$ cat src/rtl/xadc_sample_avg.sv
// XADC DRP sampler: one DRP read of CH_SEL per matching eoc, averages 2^AVG_LOG2 results; THRESH_EN adds the above_out hysteresis comparator.
// Latency eoc->den 1 cycle, drdy->avg_valid 2 cycles; no backpressure, a matching eoc while busy is dropped and flagged on overrun.
module xadc_sample_avg #(
    parameter int          AVG_LOG2 = 4,
    parameter logic [4:0]  CH_SEL   = 5'h10,
    parameter int          TIMEOUT  = 63,
    parameter logic [11:0] THR_HI   = 12'hA00,
    parameter logic [11:0] THR_LO   = 12'h600
) (
    input  logic        dclk_in,
    input  logic        reset_in,
    input  logic        eoc_in,
    input  logic [4:0]  channel_in,
    input  logic        drdy_in,
    input  logic [15:0] do_in,
    output logic        den_out,
    output logic        dwe_out,
    output logic [6:0]  daddr_out,
    output logic [15:0] di_out,
    output logic [11:0] avg_out,
    output logic        avg_valid,
    output logic        timeout_err,
    output logic        overrun,
    output logic        above_out
);

    localparam int ACC_W = 12 + AVG_LOG2;
    localparam int CNT_W = (AVG_LOG2 > 0) ? AVG_LOG2 : 1;
    localparam int TMR_W = $clog2(TIMEOUT + 1);
    localparam logic [CNT_W-1:0] CNT_LAST = CNT_W'((1 << AVG_LOG2) - 1);
    // Timer reads k-1 in the k-th WAIT cycle, so this gives drdy cycles 1..TIMEOUT after den.
    localparam logic [TMR_W-1:0] TMR_LAST = TMR_W'(TIMEOUT - 1);

    typedef enum logic [1:0] {S_IDLE, S_REQ, S_WAIT, S_ACC} state_t;

    state_t           r_state;
    logic [ACC_W-1:0] r_acc;
    logic [CNT_W-1:0] r_cnt;
    logic [TMR_W-1:0] r_timer;
    logic [11:0]      r_sample;
    logic [11:0]      r_avg;
    logic             r_den;
    logic             r_avg_vld;
    logic             r_tmo;
    logic             r_ovr;

    logic             w_eoc_hit;
    logic [ACC_W-1:0] w_sum;
    logic [11:0]      w_avg;
    logic             w_last;
    logic             w_unused;

    assign w_eoc_hit = eoc_in && (channel_in == CH_SEL);
    assign w_sum     = r_acc + ACC_W'(r_sample);
    assign w_avg     = w_sum[ACC_W-1:AVG_LOG2];
    assign w_last    = (r_cnt == CNT_LAST);

`ifdef THRESH_EN
    logic r_above;
    assign above_out = r_above;
    assign w_unused  = &{1'b0, do_in[3:0]};
`else
    assign above_out = 1'b0;
    assign w_unused  = &{1'b0, do_in[3:0], THR_HI, THR_LO};
`endif

    always_ff @(posedge dclk_in or posedge reset_in) begin
        if (reset_in) begin
            r_state   <= S_IDLE;
            r_acc     <= '0;
            r_cnt     <= '0;
            r_timer   <= '0;
            r_sample  <= '0;
            r_avg     <= '0;
            r_den     <= 1'b0;
            r_avg_vld <= 1'b0;
            r_tmo     <= 1'b0;
            r_ovr     <= 1'b0;
`ifdef THRESH_EN
            r_above   <= 1'b0;
`endif
        end else begin
            r_den     <= 1'b0;
            r_avg_vld <= 1'b0;
            r_tmo     <= 1'b0;
            r_ovr     <= w_eoc_hit && (r_state != S_IDLE);
            case (r_state)
                S_IDLE: begin
                    if (w_eoc_hit) begin
                        r_den   <= 1'b1;
                        r_state <= S_REQ;
                    end
                end
                S_REQ: begin
                    r_timer <= '0;
                    r_state <= S_WAIT;
                end
                S_WAIT: begin
                    // drdy wins over the timeout on the last allowed cycle
                    if (drdy_in) begin
                        r_sample <= do_in[15:4];
                        r_state  <= S_ACC;
                    end else if (r_timer == TMR_LAST) begin
                        r_tmo   <= 1'b1;
                        r_state <= S_IDLE;
                    end else begin
                        r_timer <= r_timer + TMR_W'(1);
                    end
                end
                S_ACC: begin
                    if (w_last) begin
                        r_avg     <= w_avg;
                        r_avg_vld <= 1'b1;
                        r_acc     <= '0;
                        r_cnt     <= '0;
`ifdef THRESH_EN
                        if (w_avg >= THR_HI) begin
                            r_above <= 1'b1;
                        end else if (w_avg <= THR_LO) begin
                            r_above <= 1'b0;
                        end
`endif
                    end else begin
                        r_acc <= w_sum;
                        r_cnt <= r_cnt + CNT_W'(1);
                    end
                    r_state <= S_IDLE;
                end
                default: r_state <= S_IDLE;
            endcase
        end
    end

    assign den_out     = r_den;
    assign dwe_out     = 1'b0;
    assign daddr_out   = {2'b00, CH_SEL};
    assign di_out      = 16'h0000;
    assign avg_out     = r_avg;
    assign avg_valid   = r_avg_vld;
    assign timeout_err = r_tmo;
    assign overrun     = r_ovr;

endmodule

$ cat config.mk
export PLATFORM = ihp-sg13g2
export DESIGN_NAME = xadc_sample_avg
export DESIGN_NICKNAME = d
export VERILOG_FILES = /design/src/rtl/xadc_sample_avg.sv
export SDC_FILE = /design/constraint.sdc
export NUM_CORES = 1
export LEC_CHECK = 0
export BUFFER_PORTS_ARGS = -buffer_cell sg13g2_buf_2
export CAP_MARGIN = 20
export CORE_ASPECT_RATIO = 0.7
export CORE_MARGIN = 20
export CORE_UTILIZATION = 50
export DETAILED_ROUTE_END_ITERATION = 6
export PLACE_DENSITY = 0.77
export SETUP_SLACK_MARGIN = 0.05
export SYNTH_ARGS = -nofsm -noshare
export SYNTH_HDL_FRONTEND = slang
export SYNTH_SLANG_ARGS = --single-unit
$ cat constraint.sdc
create_clock -name dclk_in -period 1.4 [get_ports dclk_in]
set_input_delay 0.28 -clock dclk_in [delete_from_list [all_inputs] [get_ports dclk_in]]
set_output_delay 0.28 -clock dclk_in [all_outputs]
set_load 0.05 [all_outputs]
### Word-level counts from Yosys, hierarchy flattened

Index checks and enable logic that the tools add are counted.

* bits in registers: 56
* word-level logic and storage cells: 48
* bits of input ports: 25
* output and inout bits: 41

* equal/unequal tests: 10
* reductions and logical operators: 9
* mux-type cells: 16
* add/sub/neg operators: 3

Operators with widths (count)
* 16-bit by 12-bit adder with 16-bit output: 1
* 16-bit two-way mux: 1
* 6-bit two-way mux: 2
* 6-bit one-hot mux with 2 select lines: 1
* 2-bit one-hot mux with 4 select lines: 1
* 1-bit two-way mux: 7
* 6-bit by 1-bit adder with 6-bit output (second input constant): 1
* 6-bit equality test (second input constant): 1
* 2-bit two-way mux: 3
* 2-bit inequality test (second input constant): 3
* 2-bit AND reduction: 3
* 5-bit equality test (second input constant): 1
* 4-bit by 1-bit adder with 4-bit output (second input constant): 1
* 2-bit equality test (second input constant): 2
* 4-bit equality test (second input constant): 1
* 4-bit two-way mux: 1
* 2-bit nonzero test: 2
* 3-bit inequality test (second input constant): 1
* 3-bit AND reduction: 1
* 2-bit by 1-bit equality test with 1-bit output (second input constant): 1
* 1-bit logical AND: 2
* 2-bit zero test: 1

### Depth between registers and ports, before layout

Gate-level depths: netlist (run 1).

* depth after elaboration: 4
* gate-level depth with buffers: 10
* gate-level depth less buffers: 9

### Worst setup path before layout (run 1)

OpenSTA, ideal clock, no wires.

* path kind: reg2reg
* from: reg r_sample[1]
* to: reg r_avg[4], in the netlist avg_out[4]
* arrival time: 1371 ps
* path buffers: 0
* period minus slack after synthesis: 1493 ps
* required time: 1278 ps
* cell stages (with the launch flop): 10
* setup time: 122 ps
* slack: -93 ps
* cell sequence: dfrbpq_1 a22oi_1 nor4_1 nor4_1 a22oi_1 o21ai_1 o21ai_1 a22oi_1 xnor2_1 o21ai_1

* cells in the longest elaborated chain, start to end: 1

Ends and longest elaborated chain
* from (decl): line 40 `logic [11:0] r_sample;`
* from (signal assigned): line 101 `r_sample <= do_in[15:4];`
* 16-bit by 12-bit adder with 16-bit output: line 54 `assign w_sum = r_acc + ACC_W'(r_sample);`
* to (signal assigned): line 112 `r_avg <= w_avg;`
* to (decl): line 41 `logic [11:0] r_avg;`

Every way passes these cells.
A chain may end at the register's enable or synchronous reset.

### Final worst setup path (run 1)

* from: reg r_acc[1]
* to: reg r_acc[8]

* cells in the longest elaborated chain, start to end: 2

Ends and longest elaborated chain
* from (decl): line 37 `logic [ACC_W-1:0] r_acc;`
* from (signal assigned): line 124 `r_acc <= w_sum;`
* 16-bit by 12-bit adder with 16-bit output: line 54
* 16-bit two-way mux: line 111 `if (w_last) begin`

Every way passes these cells.

==> results_dict.tcl, run 1 <==
set metrics [dict create \
    multi_input_area_um2 2575 \
    grt_max_degree 9 \
    synthCells 344 \
    clkSlewWorstSetupHoldPaths_ns 0.05 \
    seq_area_um2 2751 \
    antenna_found_initial 0 \
    crit_arrival_ns 1.76 \
    synth_comb_area_leader "simple AND/OR/NAND/NOR gates" \
    n_tap_cell 0 \
    layout-drive-gt1-share_pct 16.05 \
    wl_per_cell_um 23.02 \
    hold_ws_ns 0.2275 \
    cap_violations 0 \
    dieArea_um2 21310 \
    slew_violations 0 \
    netlist_area_um2 5567 \
    dp.cells 444 \
    fp.coreArea_um2 10460 \
    netlist.area_leader.share_pct 49.29 \
    final_common_cell "buf_1" \
    irDropWorstVdd_mv 10.23 \
    syn_avg_cell_area_um2 16.18 \
    num-fill-cells 549 \
    fin_skew_ns 0.006489 \
    setup_ws_ns -0.2410 \
    synth.top_cells.by_area "dfrbpq_1 (49%), o21ai_1 (6.2%), xnor2_1 (6.0%), nand2_1 (4.8%), buf_1 (4.3%)" \
    h-tree-depth 3 \
    grt.total_usage_pct 6.941 \
    max_slew_margin_pct 89.14 \
    avgViaCountPerCell 5.794 \
    final_cells 461 \
    place_congestion 0.5084 \
    synth_xor_area_share_pct 7.823 \
    fin_setup_tns_ns -3.726 \
    cts_buffer_depth 2 \
    drv_fanout 0 \
    cts_root_buf "buf_4" \
    num_vias 2671 \
    final_cell_mix "buf_1 (77), dfrbpq_1 (52), buf_2 (43)" \
    start_kind "register" \
    drt_wl_total_um 10610 \
    grt_pass1_vias 2747 \
    synthMuxAreaShare_pct 3.944 \
    wl_metal2_um 5732 \
    cts_sinks 56 \
    fin_nets 488 \
    port-buffer-count 36 \
    yosys_warnings 1 \
    pre_cts_ws_ns -0.2361 \
    fp.dieH_um 128.3 \
    synth-seq-cells 56 \
    ctsHoldBuffers 0 \
    status "finished with violations" \
    synth_top_area_cell "dfrbpq_1" \
    critPathKind "reg2reg" \
    grt_pass1_wl_um 17210 \
    cp.required_ns 1.52 \
    row_count 22 \
    insertion_delay_ns 0.24 \
    min_period_ns 1.641 \
    gr-total-overflow 0 \
    endpoint_kind "register" \
    initial_utilization_pct 53.23 \
    min_path_cells 2 \
    dp_hpwl_um 8301 \
    min_path_type "in2reg" \
    max_freq_ghz 0.6094 \
    path_max_fanout 4 \
    reg2reg_depth 11 \
    cts_tree "built" \
    drc 0 \
    total_power_w 0.006331 \
    worstMarginPinSlew_ns 0.2722 \
    period_share_pct 117.2 \
    insertedDiodeCount 0 \
    synth_cell_types 30 \
    wl_metal4_um 244 \
    drt_iter0_markers 144 \
    violations "negative setup slack" \
    rsz0062_at_grt "true" \
    synthSimpleGateAreaFrac_pct 19.56 \
    die_w_um 166.1 \
    final_hold_viol_count 0 \
    area_delta_synth_final_pct 19.43 \
    power.density_nw_per_um2 952.3 \
    setup_viol 20 \
    synth-compound-area-share_pct 13.23 \
    dr_wl_metal3_um 4621 \
    leakagePower_nw 268.9 \
    io_pins 66 \
    cts_buffers 9 \
    synth_ff_type "dfrbpq_1" \
    yosysSeqAreaShare_pct 49.29 \
    ant_nets 0 \
    first_pass_iters 4 \
]
==> timing repair <==
action / in CTS / in global routing
gates cloned: 0 / 0
setup endpoints to repair: 20 / 24
resized for setup: 11 / 9
setup buffers: 5 / 4
pin swaps: 16 / 21
endpoints found under the hold margin: 0 / 0
==> critical path: stages, from the launching register on <==
cell and delay (ns):
dfrbpq_2 0.21, a22oi_1 0.18, nor4_2 0.08, nor4_2 0.18
a22oi_1 0.15, o21ai_1 0.16, buf_2 0.12, o21ai_1 0.05
a22oi_1 0.16, buf_2 0.13, o21ai_1 0.06, nand3_1 0.05
==> Yosys cell counts (all sizes together), types with 8 or more instances <==
library cell   n
nand2         37
nand3         10
xnor2         23
mux2          12
inv           11
a21o          12
dfrbpq        56
buf           35
a21oi         14
a22oi          9
nor4           9
o21ai         38
nor2          25
nor3           8
==> cell families after synthesis <==
family                 Yosys count
XOR/XNOR                        30
flip-flops                      56
multiplexers                    12
other                            2
buffers and inverters           46
AND/OR/NAND/NOR                124
AO/OA/AOI/OAI                   74
==> final cells by class <==
cell class	count	area share [%]
Tie cell	25	2.729
Inverter	11	0.9279
Sequential cell	56	41.38
Multi-Input combinational cell	240	38.73
Clock buffer	9	1.965
Timing Repair Buffer	120	14.27
==> layer usage <==
metal   part of all wire (%)  global-route usage [%]
Metal2                    54                   17.78
Metal4                   2.3                       0
Metal3                    44                   10.97
Metal5                  0.11                       0
==> final timing paths <==
path / startpoint / end / slack [ns]
max: r_acc[1]$_DFFE_PP0P_ / r_acc[8]$_DFFE_PP0P_ / -0.24
min: drdy_in / timeout_err$_DFF_PP0_ / 0.23
max reg2reg: r_acc[1]$_DFFE_PP0P_ / r_acc[8]$_DFFE_PP0P_ / -0.24
min reg2reg: avg_out[11]$_DFFE_PP0P_ / avg_out[11]$_DFFE_PP0P_ / 0.29
max in group asynchronous: reset_in / avg_out[7]$_DFFE_PP0P_ / 0.68
min in group asynchronous: reset_in / avg_out[4]$_DFFE_PP0P_ / 0.30
==> sequential cells by signal (all words and copies together), names as in the netlist, 2 cells and up <==
register	flops
r_state	2
r_cnt	4
r_acc	16
avg_out	12
r_timer	6
r_sample	12
==> power by group <==
group	internal [W]	switching (W)	total, W
logic	0.00121	0.00135	0.00257
registers	0.00284	0.000363	0.00321
clock network	0.000237	0.000322	0.000560
==> per-stage QoR <==
| stage | utilization (%) | cell area, µm² |
|---|---|---|
| 2_1_floorplan | - | 5741 |
| 3_3_place_gp | 60.79 | 6358 |
| 3_5_place_dp | 60.79 | 6358 |
| 4_1_cts | 62.94 | 6583 |
| 5_1_grt | 63.57 | 6648 |
| 6_report | 63.57 | 6648 |
Note: power is estimated with default switching activity, not from simulation.
==> inputs of run 2 (changes only) <==
Settings changed: SETUP_SLACK_MARGIN 0.05 to 0.3.
==> run 2 against run 1 <==
Compared with the run above: the flow still finishes with violations (negative setup slack); fmax fell by 3.8%; global-route usage rose by 0.075 points; sequential cell count did not move; cell area rose by 1.9%; sequential share of layout area fell by 0.78 points; clock skew barely moved; final cell count rose by 3.7%; power rose by 3.0%; count of clock-buffer cells in the layout did not move.
==> results_dict.tcl, run 2 (synthesis results as in run 1) <==
set metrics [dict create \
    status "finished with violations" \
    violations "negative setup slack" \
    dieArea_um2 21310 \
    crit_chain "a22oi_1, nor2_2, buf_1, a221oi_1, a22oi_1, o21ai_1, buf_1, o21ai_1, buf_2, xnor2_1, or3_1, o21ai_1" \
    first_pass_iters 4 \
    top_register "r_acc" \
    clkSlewWorstSetupHoldPaths_ns 0.05 \
    dp_hpwl_um 8123 \
    post-route-util_pct 64.75 \
    gr-total-overflow 0 \
    endpoint_kind "register" \
    drt_iter0_markers 162 \
    cts_root_buf "buf_4" \
    slew_violations 0 \
    max_slew_margin_pct 88.61 \
    pre_cts_ws_ns -0.2970 \
    min_path_type "in2reg" \
    place_congestion 0.5473 \
    grt.total_usage_pct 7.016 \
    drt_wl_total_um 10920 \
    avgViaCountPerCell 5.812 \
    initial_utilization_pct 53.23 \
    io_pins 66 \
    drv_fanout 0 \
    min_period_ns 1.706 \
    crit_cells 12 \
    crit_arrival_ns 1.82 \
    leakagePower_nw 262.8 \
    r2r_setup_slack_ns -0.31 \
    num-fill-cells 546 \
    irDropWorstVdd_mv 20.25 \
    area_delta_synth_final_pct 21.64 \
    ant_nets 0 \
    fin_nets 505 \
    worst_path_max_delay_cell "dfrbpq_2" \
    crit_end "r_acc[7]$_DFFE_PP0P_" \
    grt_pass1_vias 2778 \
    fin_skew_ns 0.006561 \
    layout-drive-gt1-share_pct 17.57 \
    row_count 22 \
    cap_violations 0 \
    crit_path_max_incr_delay_ns 0.21 \
    critPathKind "reg2reg" \
    final_common_cell "buf_1" \
    r2r_start "r_acc[1]$_DFFE_PP0P_" \
    antenna_found_initial 0 \
    fp.coreArea_um2 10460 \
    drc 0 \
    setup_ws_ns -0.3064 \
    setup_viol 22 \
    insertion_delay_ns 0.24 \
    r2r_end "r_acc[7]$_DFFE_PP0P_" \
    cts_buffer_depth 2 \
    max_freq_ghz 0.5860 \
    rsz0062_at_grt "true" \
    n_tap_cell 0 \
    cts_buffers 9 \
    fin_area_um2 6771 \
    final_hold_viol_count 0 \
    final_cell_mix "buf_1 (86), dfrbpq_1 (53), buf_2 (51)" \
    place_area_um2 6372 \
    period_share_pct 121.9 \
    cts_sinks 56 \
    crit_start "r_acc[1]$_DFFE_PP0P_" \
    reg2reg_depth 12 \
    num_vias 2778 \
    power.density_nw_per_um2 962.8 \
    largest_reg_flops 16 \
    fp.dieH_um 128.3 \
    total_power_w 0.006519 \
    insertedDiodeCount 0 \
    worstMarginPinSlew_ns 0.2856 \
    path_max_fanout 4 \
    cts_tree "built" \
    start_kind "register" \
    port-buffer-count 36 \
    cpMostUsedCell "o21ai_1" \
    grt_pass1_wl_um 17190 \
    h-tree-depth 3 \
    critPathTopFamily "compound AO/OA/AOI/OAI gates" \
    wl_per_cell_um 22.83 \
    path_buf_inv 3 \
    grt_max_degree 9 \
    die_w_um 166.1 \
    min_path_cells 2 \
    cp.required_ns 1.51 \
]
[run 2: worst min-delay path by stage]
stage,startpoint,to,slack [ns]
6_report,do_in[4],r_sample[0]$_DFFE_PP0P_,0.23
5_1_grt,do_in[4],r_sample[0]$_DFFE_PP0P_,0.20
4_1_cts,do_in[4],r_sample[0]$_DFFE_PP0P_,0.21
3_5_place_dp,avg_out[5]$_DFFE_PP0P_,avg_out[5]$_DFFE_PP0P_,0.28
3_3_place_gp,avg_out[5]$_DFFE_PP0P_,avg_out[5]$_DFFE_PP0P_,0.27
2_1_floorplan,r_cnt[3]$_DFFE_PP0P_,r_cnt[3]$_DFFE_PP0P_,0.27
[run 2: area by class of cell]
| cell class | instances | area, µm² | share of cell area [%] |
|---|---|---|---|
| clock buffer | 9 | 130.6 | 1.929 |
| tie | 25 | 181.4 | 2.680 |
| multi-input combinational | 240 | 2560 | 37.81 |
| timing repair buffer | 137 | 1087 | 16.05 |
| inverter | 11 | 63.50 | 0.9378 |
| sequential | 56 | 2749 | 40.59 |
[run 2: metrics by stage]
stage	hold slack (ns)	setup TNS, ns	cells
6_report	0.2268	-5.410	478
5_1_grt	0.2007	-7.471	478
4_1_cts	0.2147	-2.694	470
3_5_place_dp	0.2755	-4.212	442
3_3_place_gp	0.2702	-2.662	442
2_1_floorplan	0.2689	-0.4613	367
[run 2: layer usage]
metal	track usage, %	vias up	wire length [µm]
Metal4	0	0	450
Metal5	0	-	0
Metal2	17.95	1246	5581
Metal3	11.10	84	4883
Metal1	-	1448	-
[run 2: repair_timing]
item / in CTS / in global routing
endpoints found under the setup margin: 38 / 33
gates cloned: 0 / 0
hold buffers: 0 / 0
pin swaps: 26 / 19
gates resized for setup: 16 / 5
setup buffers: 19 / 8
[run 2: where the power goes]
| part | total [W] | internal, W | switching (W) |
|---|---|---|---|
| Sequential | 0.00318 | 0.00284 | 0.000341 |
| Clock | 0.000560 | 0.000237 | 0.000323 |
| Combinational | 0.00278 | 0.00133 | 0.00145 |
| Total | 0.00652 | 0.00441 | 0.00211 |
==> inputs of run 3 (changes only) <==
Settings changed: CELL_PAD_IN_SITES_DETAIL_PLACEMENT set to 1, CELL_PAD_IN_SITES_GLOBAL_PLACEMENT set to 2, CORE_UTILIZATION 50 to 33, PLACE_DENSITY 0.77 to 0.78.
==> run 3 against run 2 <==
Compared with the run above: the flow still finishes with violations (negative setup slack); clock power is 52% higher; non-clock buffer count is 11 higher; die area is 36% higher; critical path depth is 6 higher; global-route usage is 1.4 points lower; power is 6.3% higher; critical endpoint is now r_acc[2]$_DFFE_PP0P_; via count is 2.9% lower; wire length is 9.0% higher; clock skew is 0.0018 ns lower.
==> results_dict.tcl, run 3 (synthesis results as in run 1) <==
set metrics [dict create \
    status "finished with violations" \
    violations "negative setup slack" \
    largest_reg_flops 16 \
    h-tree-depth 3 \
    multi_input_area_um2 2587 \
    dieArea_um2 29020 \
    fp.coreArea_um2 16410 \
    ctsHoldBuffers 0 \
    rsz0062_at_grt "true" \
    p_switching_w 0.002204 \
    hold-path-endpoint "avg_out[6]$_DFFE_PP0P_" \
    total_power_w 0.006931 \
    post-route-util_pct 42.54 \
    row_count 28 \
    grt_pass1_wl_um 18670 \
    cts_sinks 56 \
    setup_ws_ns -0.2844 \
    combPwrFrac_pct 41.7 \
    fin_skew_ns 0.004795 \
    min_path_cells 2 \
    n_tap_cell 0 \
    cap_violations 0 \
    cts_buffer_depth 2 \
    wl_metal4_um 75 \
    crit_arrival_ns 1.74 \
    dr_wl_metal3_um 4984 \
    grt_pass1_vias 2905 \
    max_freq_ghz 0.5937 \
    power_switching_share_pct 31.79 \
    worstMarginPinSlew_ns 0.2492 \
    top_register "r_acc" \
    slew_violations 0 \
    leakagePower_nw 572.6 \
    drv_fanout 0 \
    num_vias 2698 \
    io_pins 66 \
    reg2reg_depth 18 \
    min_period_ns 1.684 \
    min_path_type "reg2reg" \
    internal-power_w 0.004726 \
    worst_path_max_delay_cell "dfrbpq_2" \
    wl_per_cell_um 24.33 \
    area_delta_synth_final_pct 25.39 \
    dp_hpwl_um 8985 \
    drt_iter0_markers 94 \
    drt_wl_total_um 11900 \
    fin_nets 516 \
    insertion_delay_ns 0.18 \
    p_seq_share_pct 46.1 \
    max_slew_margin_pct 90.06 \
    gr-total-overflow 0 \
    wl_metal2_um 6836 \
    layout-drive-gt1-share_pct 18.81 \
    clockPowerShare_pct 12.2 \
    initial_utilization_pct 33.92 \
    num-fill-cells 1202 \
    first_pass_iters 4 \
    cp.required_ns 1.46 \
    r2r_setup_slack_ns -0.28 \
    cpMostUsedCell "buf_1" \
    cts_root_buf "buf_8" \
    place_congestion 0.5094 \
    grt_max_degree 9 \
    antenna_found_initial 0 \
    setup_viol 21 \
    grt.total_usage_pct 5.640 \
    final_cell_mix "buf_1 (96), dfrbpq_1 (51), buf_2 (51)" \
    crit_chain "a22oi_1, buf_1, nor2_2, buf_1, buf_1, buf_1, buf_1, buf_1, buf_1, buf_2, buf_1, buf_1, buf_1, buf_1, buf_2, xnor2_1, or3_1, o21ai_1" \
    start_kind "register" \
    crit_path_max_incr_delay_ns 0.19 \
    final_hold_viol_count 0 \
    path_max_fanout 3 \
    period_share_pct 120.3 \
    r2r_end "r_acc[2]$_DFFE_PP0P_" \
    port-buffer-count 36 \
    insertedDiodeCount 0 \
    fp.dieH_um 148.7 \
    avgViaCountPerCell 5.517 \
    path_buf_inv 13 \
    seq_area_um2 2752 \
    min_from "avg_out[6]$_DFFE_PP0P_" \
    irDropWorstVdd_mv 28.12 \
    cts_buffers 9 \
    final_common_cell "buf_1" \
    drc 0 \
    r2r_start "r_acc[1]$_DFFE_PP0P_" \
    power.density_nw_per_um2 992.9 \
    critPathTopFamily "buffers and inverters" \
    clkSlewWorstSetupHoldPaths_ns 0.03 \
    die_w_um 195.2 \
    cts_tree "built" \
    endpoint_kind "register" \
    ant_nets 0 \
    critPathKind "reg2reg" \
]
run 3: changes by cell type in the layout (fill, tap and decap cells not counted), moves of 2 or more:
| cell | change |
|---|---|
| dfrbpq_1 | -2 |
| dfrbpq_2 | +2 |
| buf_8 | +10 |
| buf_4 | -9 |
| buf_1 | +10 |
run 3: cell type report:
class | count | area share (%)
flip-flops and latches | 56 | 39.43
multi-input cells | 240 | 37.07
repair buffers | 148 | 16.95
clock buffers | 9 | 3.041
tie cells | 25 | 2.599
inverters | 11 | 0.9098
run 3: worst min-delay path, delay by kind of cell (launching register included):
| family | cells | cell delay [ns] |
|---|---|---|
| AO/OA/AOI/OAI | 1 | 0.04 |
| AND/OR/NAND/NOR | 1 | 0.04 |
| flip-flops | 1 | 0.18 |
run 3: how the worst max path moves through the flow:
stage | cells past startpoint | slack, ns | to | startpoint
floorplan | 9 | -0.08 | avg_out[4]$_DFFE_PP0P_ | r_acc[1]$_DFFE_PP0P_
global placement | 11 | -0.18 | r_acc[8]$_DFFE_PP0P_ | r_acc[1]$_DFFE_PP0P_
detailed placement | 10 | -0.26 | r_acc[8]$_DFFE_PP0P_ | r_acc[1]$_DFFE_PP0P_
CTS | 10 | -0.19 | avg_out[4]$_DFFE_PP0P_ | r_sample[1]$_DFFE_PP0P_
global route | 18 | -0.45 | r_acc[2]$_DFFE_PP0P_ | r_sample[1]$_DFFE_PP0P_
finish | 18 | -0.28 | r_acc[2]$_DFFE_PP0P_ | r_acc[1]$_DFFE_PP0P_
run 3: timing repair:
item,in CTS,in global routing
pin swaps,25,33
setup buffers,18,13
setup endpoints to repair,41,37
gates resized for setup,15,16
run 3: routing by layer:
layer	global-route usage [%]	part of all wire, %	vias up
Metal3	8.690	42	20
Metal1	-	-	1468
Metal4	0	0.63	0
Metal5	0	0	-
Metal2	14.64	57	1210
run 3: power by group through the flow:
stage                     Combinational (W)  Sequential (W)  Clock [W]
after floorplan                     0.00162         0.00318          0
after global placement              0.00239         0.00319          0
after detailed placement            0.00246         0.00320          0
after global routing                0.00320         0.00326   0.000923
after CTS                           0.00267         0.00320   0.000870
final                               0.00289         0.00319   0.000849
run 3: metrics by stage:
stage               setup TNS [ns]  hold slack [ns]  cell area, µm²  std cells  setup WS [ns]
global route                -7.038           0.2668            6980        489        -0.4455
floorplan                  -0.4613           0.2689            5761        367       -0.08431
finish                      -4.159           0.2818            6980        489        -0.2844
global placement            -2.458           0.2707            6418        449        -0.1751
detailed placement          -3.988           0.2760            6418        449        -0.2574
CTS                         -3.216           0.2741            6822        476        -0.1895
